File: src/rtl/mmr_irq_ctrl.sv
// Interrupt controller on the MMR window: pending/mask/trigger registers and the level irq to the PS.
// Optional macro MMR_IRQ_HOLDOFF_EN adds a HOLDOFF register (0x044) and a post-deassert hold state.
module mmr_irq_ctrl #(
  parameter int NSRC       = 8,
  parameter int ADDR_WIDTH = 8,
  parameter int DATA_WIDTH = 32
) (
  input  logic                  clock,
  input  logic                  reset,
  input  logic                  reg_wr_en,
  input  logic                  reg_rd_en,
  input  logic [ADDR_WIDTH-1:0] reg_addr,
  input  logic [DATA_WIDTH-1:0] reg_wdata,
  output logic [DATA_WIDTH-1:0] reg_rdata,
  output logic                  reg_rvalid,
  output logic                  reg_hit,
  input  logic [NSRC-1:0]       irq_src,
  output logic                  irq
);

  localparam logic [ADDR_WIDTH-1:0] A_TER  = ADDR_WIDTH'(12'h040);
  localparam logic [ADDR_WIDTH-1:0] A_HOLD = ADDR_WIDTH'(12'h044);
  localparam logic [ADDR_WIDTH-1:0] A_TSR  = ADDR_WIDTH'(12'h04c);
  localparam logic [ADDR_WIDTH-1:0] A_IER  = ADDR_WIDTH'(12'h050);
  localparam logic [ADDR_WIDTH-1:0] A_IDR  = ADDR_WIDTH'(12'h054);
  localparam logic [ADDR_WIDTH-1:0] A_IMR  = ADDR_WIDTH'(12'h058);
  localparam logic [ADDR_WIDTH-1:0] A_ISR  = ADDR_WIDTH'(12'h05c);

`ifdef MMR_IRQ_HOLDOFF_EN
  typedef enum logic [1:0] {ST_IDLE = 2'd0, ST_ASSERT = 2'd1, ST_HOLD = 2'd2} state_e;
`else
  typedef enum logic [1:0] {ST_IDLE = 2'd0, ST_ASSERT = 2'd1} state_e;
`endif

  state_e                  state_q, state_d;
  logic [NSRC-1:0]         ter_q, ter_d;
  logic [NSRC-1:0]         imr_q, imr_d;
  logic [NSRC-1:0]         isr_q, isr_d;
  logic [NSRC-1:0]         prev_q;
  logic                    irq_q, irq_d;
  logic                    rvalid_q, rvalid_d;
  logic                    hit_q, hit_d;
  logic [DATA_WIDTH-1:0]   rdata_q, rdata_d;

  logic [ADDR_WIDTH-1:0]   addr_s;
  logic [NSRC-1:0]         wd_s;
  logic                    sel_ter_s, sel_hold_s, sel_tsr_s, sel_ier_s;
  logic                    sel_idr_s, sel_imr_s, sel_isr_s, claim_s;
  logic                    pend_s;
  logic                    unused_s;

`ifdef MMR_IRQ_HOLDOFF_EN
  logic [15:0]             holdoff_q, holdoff_d;
  logic [15:0]             cnt_q, cnt_d;
`endif

  assign addr_s   = {reg_addr[ADDR_WIDTH-1:2], 2'b00};
  assign wd_s     = reg_wdata[NSRC-1:0];
  assign unused_s = ^{reg_wdata, reg_addr[1:0]};
  assign pend_s   = |(isr_q & imr_q);

  always_comb begin
    sel_ter_s = (addr_s == A_TER);
    sel_tsr_s = (addr_s == A_TSR);
    sel_ier_s = (addr_s == A_IER);
    sel_idr_s = (addr_s == A_IDR);
    sel_imr_s = (addr_s == A_IMR);
    sel_isr_s = (addr_s == A_ISR);
`ifdef MMR_IRQ_HOLDOFF_EN
    sel_hold_s = (addr_s == A_HOLD);
`else
    sel_hold_s = 1'b0;
`endif
    claim_s = sel_ter_s | sel_hold_s | sel_tsr_s | sel_ier_s |
              sel_idr_s | sel_imr_s | sel_isr_s;
  end

  // Register file next state; a hardware/TSR set in the same cycle as a W1C wins.
  always_comb begin
    logic [NSRC-1:0] hw_set, sw_set, clr;
    hw_set = (ter_q & irq_src & ~prev_q) | (~ter_q & irq_src);
    sw_set = (reg_wr_en && sel_tsr_s) ? wd_s : {NSRC{1'b0}};
    clr    = (reg_wr_en && sel_isr_s) ? wd_s : {NSRC{1'b0}};
    isr_d  = (isr_q & ~clr) | hw_set | sw_set;
    ter_d  = (reg_wr_en && sel_ter_s) ? wd_s : ter_q;
    if (reg_wr_en && sel_ier_s) begin
      imr_d = imr_q | wd_s;
    end else if (reg_wr_en && sel_idr_s) begin
      imr_d = imr_q & ~wd_s;
    end else begin
      imr_d = imr_q;
    end
`ifdef MMR_IRQ_HOLDOFF_EN
    holdoff_d = (reg_wr_en && sel_hold_s) ? reg_wdata[15:0] : holdoff_q;
`endif
  end

  always_comb begin
    rdata_d  = {DATA_WIDTH{1'b0}};
    rvalid_d = reg_rd_en && claim_s;
    hit_d    = (reg_rd_en || reg_wr_en) && claim_s;
    if (rvalid_d) begin
      if (sel_ter_s) begin
        rdata_d = DATA_WIDTH'(ter_q);
      end else if (sel_imr_s) begin
        rdata_d = DATA_WIDTH'(imr_q);
      end else if (sel_isr_s) begin
        rdata_d = DATA_WIDTH'(isr_q);
`ifdef MMR_IRQ_HOLDOFF_EN
      end else if (sel_hold_s) begin
        rdata_d = DATA_WIDTH'(holdoff_q);
`endif
      end else begin
        rdata_d = {DATA_WIDTH{1'b0}};
      end
    end else begin
      rdata_d = {DATA_WIDTH{1'b0}};
    end
  end

  always_ff @(posedge clock or posedge reset) begin
    if (reset) begin
      ter_q    <= {NSRC{1'b0}};
      imr_q    <= {NSRC{1'b0}};
      isr_q    <= {NSRC{1'b0}};
      prev_q   <= {NSRC{1'b0}};
      rvalid_q <= 1'b0;
      hit_q    <= 1'b0;
      rdata_q  <= {DATA_WIDTH{1'b0}};
`ifdef MMR_IRQ_HOLDOFF_EN
      holdoff_q <= 16'd0;
`endif
    end else begin
      ter_q    <= ter_d;
      imr_q    <= imr_d;
      isr_q    <= isr_d;
      prev_q   <= irq_src;
      rvalid_q <= rvalid_d;
      hit_q    <= hit_d;
      rdata_q  <= rdata_d;
`ifdef MMR_IRQ_HOLDOFF_EN
      holdoff_q <= holdoff_d;
`endif
    end
  end

  always_ff @(posedge clock or posedge reset) begin
    if (reset) begin
      state_q <= ST_IDLE;
`ifdef MMR_IRQ_HOLDOFF_EN
      cnt_q   <= 16'd0;
`endif
    end else begin
      state_q <= state_d;
`ifdef MMR_IRQ_HOLDOFF_EN
      cnt_q   <= cnt_d;
`endif
    end
  end

  // HOLD lasts HOLDOFF cycles; HOLDOFF=0 skips it entirely.
  always_comb begin
    state_d = state_q;
`ifdef MMR_IRQ_HOLDOFF_EN
    cnt_d   = cnt_q;
`endif
    case (state_q)
      ST_IDLE: begin
        if (pend_s) state_d = ST_ASSERT;
        else        state_d = ST_IDLE;
      end
      ST_ASSERT: begin
`ifdef MMR_IRQ_HOLDOFF_EN
        if (pend_s) begin
          state_d = ST_ASSERT;
        end else if (holdoff_q != 16'd0) begin
          state_d = ST_HOLD;
          cnt_d   = holdoff_q;
        end else begin
          state_d = ST_IDLE;
        end
`else
        if (pend_s) state_d = ST_ASSERT;
        else        state_d = ST_IDLE;
`endif
      end
`ifdef MMR_IRQ_HOLDOFF_EN
      ST_HOLD: begin
        if (cnt_q <= 16'd1) begin
          state_d = pend_s ? ST_ASSERT : ST_IDLE;
          cnt_d   = 16'd0;
        end else begin
          state_d = ST_HOLD;
          cnt_d   = cnt_q - 16'd1;
        end
      end
`endif
      default: state_d = ST_IDLE;
    endcase
  end

  always_comb begin
    irq_d = (state_d == ST_ASSERT);
  end

  always_ff @(posedge clock or posedge reset) begin
    if (reset) irq_q <= 1'b0;
    else       irq_q <= irq_d;
  end

  assign irq        = irq_q;
  assign reg_rvalid = rvalid_q;
  assign reg_hit    = hit_q;
  assign reg_rdata  = rdata_q;

endmodule

File: config.mk
export PLATFORM = ihp-sg13g2
export DESIGN_NAME = mmr_irq_ctrl
export DESIGN_NICKNAME = d
export VERILOG_FILES = /design/src/rtl/mmr_irq_ctrl.sv
export SDC_FILE = /design/constraint.sdc
export NUM_CORES = 1
export LEC_CHECK = 0
export BUFFER_PORTS_ARGS = -buffer_cell sg13g2_buf_4
export CAP_MARGIN = 20
export CORE_MARGIN = 17
export CORE_UTILIZATION = 50
export DETAILED_ROUTE_END_ITERATION = 8
export GPL_TIMING_DRIVEN = 0
export PLACE_DENSITY = 0.83
export SETUP_SLACK_MARGIN = 0.5
export SLEW_MARGIN = 40
export SYNTH_ARGS = -nofsm -noshare
export SYNTH_HDL_FRONTEND = slang
export SYNTH_SLANG_ARGS = --single-unit
export TNS_END_PERCENT = 100
File: constraint.sdc
create_clock -name clock -period 3 [get_ports clock]
set_clock_uncertainty 0.05 [all_clocks]
set_input_delay 0.45 -clock clock [delete_from_list [all_inputs] [get_ports clock]]
set_output_delay 0.45 -clock clock [all_outputs]
set_load 0.005 [all_outputs]
==> results of run 1 <==
==> logic make-up after synthesis <==
family          count (synthesis)  synth area share, %
xor+xnor                        1                0.415
other cells                     1                0.207
mux                            16                 8.29
buf+inv                        38                 7.31
flops                          43                 60.2
compound gates                 37                 10.6
simple gates                   48                 13.0
==> cell type report <==
cell class	count	share of cell area [%]
Buffer	26	4.32
Clock buffer	9	2.96
Clock inverter	5	0.617
Inverter	12	1.48
Multi-Input combinational cell	102	25.6
Sequential cell	43	47.7
Tie cell	24	3.95
Timing Repair Buffer	45	13.3
==> worst max-delay path: stages <==
cell and delay [ps]:
buf_4 70, nor3_2 140, buf_1 230, nand3_1 140, buf_2 190, mux2_1 170
==> synth_stat cells (all sizes together) <==
library cell and number:
a22oi 20, inv 12, mux2 16, nand2 26, o21ai 1, nand3 1, nor3 1, dfrbpq 43
a21oi 16, tielo 1, nor2 4, nand2b 10, nor4 4, nand4 1, xnor2 1, buf 26
nand3b 1
==> per-layer routing <==
layer	wire, um	vias up	global-route usage [%]
Metal1	-	785	-
Metal2	3710	643	18.2
Metal3	2950	10	10.7
Metal4	47	0	0
Metal5	0	-	0
==> through the flow <==
step / util [%] / area [um2] / setup WS (ps) / std cells / power, mW
after floorplan: - / 3670 / 1540 / 207 / 0.872
after global placement: 63.6 / 4190 / 1230 / 243 / 0.912
after detailed placement: 64.6 / 4260 / 1460 / 252 / 0.918
after CTS: 67.0 / 4410 / 1690 / 266 / 1.15
after global routing: 67.0 / 4410 / 1620 / 266 / 1.19
final: 67.0 / 4410 / 1670 / 266 / 1.15
==> flip-flops by register name, indices dropped and copies added (netlist names) <==
register,cells
imr_q,8
isr_q,8
prev_q,8
reg_rdata,8
ter_q,8
irq,1
reg_hit,1
reg_rvalid,1
==> worst min-delay path by stage <==
stage / startpoint / end / slack (ps) / cells after the start
floorplan: imr_q[1]$_DFFE_PP0P_ / reg_rdata[1]$_DFF_PP0_ / 230 / 2
detailed placement: imr_q[5]$_DFFE_PP0P_ / reg_rdata[5]$_DFF_PP0_ / 250 / 2
finish: irq_src[2] / prev_q[2]$_DFF_PP0_ / 260 / 1
global placement: imr_q[7]$_DFFE_PP0P_ / reg_rdata[7]$_DFF_PP0_ / 250 / 2
CTS: irq_src[7] / prev_q[7]$_DFF_PP0_ / 250 / 1
global route: irq_src[2] / prev_q[2]$_DFF_PP0_ / 230 / 1
==> report_power, final <==
group	internal (mW)	switching, mW
logic	0.0497	0.0416
clock network	0.115	0.124
registers	0.804	0.0160
total	0.968	0.182
==> results.py, run 1 <==
metrics = {
    "global_route": {
        "antenna_found_initial": 0,
        "grt_overflow": 0,
        "grtUsageTotal_pct": 7.00,
        "grt_pass1_wl_um": 10500,
        "grt_pass1_vias": 1558,
        "grt_start_max_net_pins": 9,
    },
    "synthesis": {
        "yosys-top-cells-area": "dfrbpq_1, mux2_1, a22oi_1",
        "yosysTopAreaCell": "dfrbpq_1",
        "netlist_area_um2": 3500,
        "yosysTopAreaCellShare_pct": 60.2,
        "ys_seq_area_share_pct": 60.2,
        "ys_seq_elements": 43,
        "syn_area_per_cell_um2": 19.0,
        "yosysWarningCount": 1,
        "netlist_instances": 184,
        "synth_cell_types": 19,
    },
    "clock_network": {
        "numCtsBuffers": 9,
        "clk_pin_slew_ps": 40,
        "cts_resized": 0,
        "cts_buffer_depth": 2,
        "clock-sinks": 43,
        "h-tree-depth": 3,
        "cts_setup_buffers": 0,
        "ctsHoldBuffers": 0,
        "cts_root_buffer": "buf_4",
        "cts_tree": "done",
        "clock_latency_ps": 230,
    },
    "sta": {
        "tns_ps": 0,
        "drv_fanout": 0,
        "hold_viol_final": 0,
        "min_period_ps": 1330,
        "drv_slew": 0,
        "holdWs_ps": 262,
        "rsz0062_at_grt": "no",
        "max_slew.worst_pin.slew_ps": 503,
        "relSlewSlack_pct": 79.9,
        "setup_viol": 0,
        "period_share_pct": 44.5,
        "fmaxAchievable_mhz": 749,
    },
    "setup_path": {
        "setup.worst_path.start": "reg_addr[3]",
        "reg2reg_from": "imr_q[0]$_DFFE_PP0P_",
        "reg2reg_slack_ps": 2370,
        "critPathRequiredTime_ps": 3060,
        "cp_max_fo": 8,
        "cp-end-kind": "register",
        "reg2reg_to": "irq$_DFF_PP0_",
        "reg2reg_depth": 2,
        "start_kind": "input port",
        "criticalPathCategory": "in2reg",
        "crit_path_end": "ter_q[4]$_DFFE_PP0P_",
        "worstPathArrival_ps": 1390,
    },
    "final_layout": {
        "n_fill_cell": 316,
        "regArea_um2": 2110,
        "diodes": 0,
        "multiInputGateArea_um2": 1130,
        "drive_above_1_share_pct": 19.9,
        "area_delta_synth_final_pct": 26.1,
        "final_common_cell": "buf_4",
        "final_nets": 315,
        "layout_common_cells": "buf_4, dfrbpq_1, buf_1",
    },
    "floorplan": {
        "core-area_um2": 6590,
        "initial_core_util_pct": 53.1,
        "rows": 21,
        "dieWidth_um": 118,
        "die_h_um": 118,
        "taps": 0,
        "ios": 87,
        "dieArea_um2": 13800,
    },
    "status": {
        "status": "finished clean",
    },
    "detailed_routing": {
        "drt-total-wl_um": 6700,
        "wire_per_inst_um": 25.2,
        "vias_per_cell": 5.41,
        "route.detailed.drc": 0,
        "vias": 1438,
        "antenna_left": 0,
        "drt-pass1-iter-count": 4,
        "drt_iter0_drc": 56,
    },
    "pwr": {
        "ir_drop_mv": 3.04,
        "leakagePower_nw": 163,
        "p_per_area_nw_per_um2": 261,
    },
    "place": {
        "gp_congestion": 0.491,
        "port_buffers": 36,
        "dp_hpwl_um": 5120,
    },
    "run": {
        "drv_cap": 0,
    },
    "hold_path": {
        "hp-class": "in2reg",
    },
}
(Power assumes the default switching activity.)
==> inputs of run 2 (changes only) <==
Settings changed: CORE_UTILIZATION 50 to 49, PLACE_DENSITY 0.83 to 0.81.
Clock period 3 ns to 1.3 ns, I/O delays scaled along.
==> results.py, run 2 (same netlist as run 1, synthesis figures left out) <==
metrics = {
    "sta": {
        "fmaxAchievable_mhz": 1150,
        "hold_viol_final": 0,
        "setup_viol": 0,
        "min_period_ps": 872,
        "max_slew.worst_pin.slew_ps": 227,
        "rsz0062_at_grt": "yes",
        "period_share_pct": 67.1,
        "relSlewSlack_pct": 90.9,
        "drv_slew": 0,
        "tns_ps": 0,
        "drv_fanout": 0,
    },
    "pwr": {
        "leakagePower_nw": 157,
        "p_per_area_nw_per_um2": 560,
        "ir_drop_mv": 2.57,
    },
    "setup_path": {
        "cp_max_fo": 5,
        "reg2reg_depth": 2,
        "reg2reg_slack_ps": 670,
        "reg2reg_to": "irq$_DFF_PP0_",
        "worstPathArrival_ps": 930,
        "start_kind": "input port",
        "criticalPathCategory": "in2reg",
        "reg2reg_from": "imr_q[0]$_DFFE_PP0P_",
        "cp-end-kind": "register",
        "critPathRequiredTime_ps": 1350,
    },
    "hold_path": {
        "hp-class": "in2reg",
        "holdPathEnd": "ter_q[7]$_DFFE_PP0P_",
        "holdCritStartpoint": "reg_wdata[7]",
        "hold_depth": 2,
    },
    "global_route": {
        "grt_start_max_net_pins": 9,
        "grt_overflow": 0,
        "grt_pass1_wl_um": 10800,
        "grt_pass1_vias": 1625,
        "grtUsageTotal_pct": 7.11,
        "antenna_found_initial": 0,
    },
    "clock_network": {
        "clk_pin_slew_ps": 40,
        "clock-sinks": 43,
        "clock_latency_ps": 230,
        "cts_tree": "done",
        "cts_root_buffer": "buf_4",
        "cts_buffer_depth": 2,
        "numCtsBuffers": 9,
        "h-tree-depth": 3,
    },
    "final_layout": {
        "diodes": 0,
        "area_delta_synth_final_pct": 37.7,
        "final_area_um2": 4820,
        "drive_above_1_share_pct": 30.5,
        "final_nets": 334,
        "layout_common_cells": "buf_4, dfrbpq_1, buf_1",
        "n_fill_cell": 271,
        "final_common_cell": "buf_4",
    },
    "place": {
        "dp_hpwl_um": 4990,
        "post_dp_cell_area_um2": 4260,
        "port_buffers": 36,
        "gp_congestion": 0.534,
    },
    "detailed_routing": {
        "vias_per_cell": 5.35,
        "route.detailed.drc": 0,
        "drt-total-wl_um": 6990,
        "drt-pass1-iter-count": 4,
        "vias": 1525,
        "wire_per_inst_um": 24.5,
        "antenna_left": 0,
        "drt_iter0_drc": 82,
    },
    "floorplan": {
        "initial_core_util_pct": 52.5,
        "core-area_um2": 6670,
        "ios": 87,
        "taps": 0,
        "rows": 21,
        "dieArea_um2": 14100,
        "dieWidth_um": 119,
        "die_h_um": 119,
    },
    "status": {
        "status": "finished clean",
    },
    "run": {
        "drv_cap": 0,
    },
}
## run 2: how the worst max path moves through the flow
stage / start / to / slack [ps] / cells after the start
2_1_floorplan: reg_addr[7] / imr_q[1]$_DFFE_PP0P_ / 300 / 4
3_3_place_gp: reg_addr[7] / isr_q[3]$_DFF_PP0_ / 30 / 5
3_5_place_dp: reg_addr[7] / isr_q[3]$_DFF_PP0_ / 30 / 5
4_1_cts: reg_addr[7] / isr_q[0]$_DFF_PP0_ / 440 / 7
5_1_grt: reg_addr[7] / reg_rdata[0]$_DFF_PP0_ / 410 / 7
6_report: reg_addr[7] / reg_rdata[0]$_DFF_PP0_ / 430 / 7
## run 2: cell type report
type                       count  area, um2  area share (%)
buffer                        26        198            4.10
tie                           24        174            3.61
multi-input combinational    102       1230            25.4
clock inverter                 5       27.2           0.564
inverter                      12       70.8            1.47
sequential                    43       2110            43.7
clock buffer                   9        131            2.71
timing repair buffer          64        889            18.4
## run 2: worst max-delay path: stages
cell and delay, ps:
buf_8 60, nand2b_2 130, buf_2 100, nor4_2 150, buf_4 170, nand2_2 50, a21oi_2 70
## run 2: per-layer routing
metal   up-vias  routed length, um  global-route usage, %
Metal5        -                  0                      0
Metal4        0                149                  0.169
Metal3       25               3030                   11.2
Metal2      674               3810                   17.9
Metal1      826                  -                      -
## run 2: where the power goes
part	switching (mW)	internal (mW)	total, mW
Clock	0.297	0.266	0.563
Sequential	0.0394	1.85	1.89
Combinational	0.107	0.137	0.243
Total	0.443	2.26	2.70
## run 2: through the flow
stage                     cells  setup slack (ps)  power, mW  hold slack [ps]  utilization, %
after floorplan             207               300       2.01              177               -
after global placement      243              31.9       2.10              241            62.9
after detailed placement    252              26.9       2.12              242            63.9
after CTS                   282               442       2.70           0.0313            71.1
after global routing        285               408       2.79             96.2            72.3
final                       285               428       2.70              117            72.3
## run 2: repair_timing
action / 4_1_cts / 5_1_grt
endpoints found under the setup margin: 33 / 33
endpoints found under the hold margin: 7 / 1
hold buffers: 7 / 1
setup buffers: 9 / 2
pin swaps: 10 / 10
gates resized for setup: 24 / 11
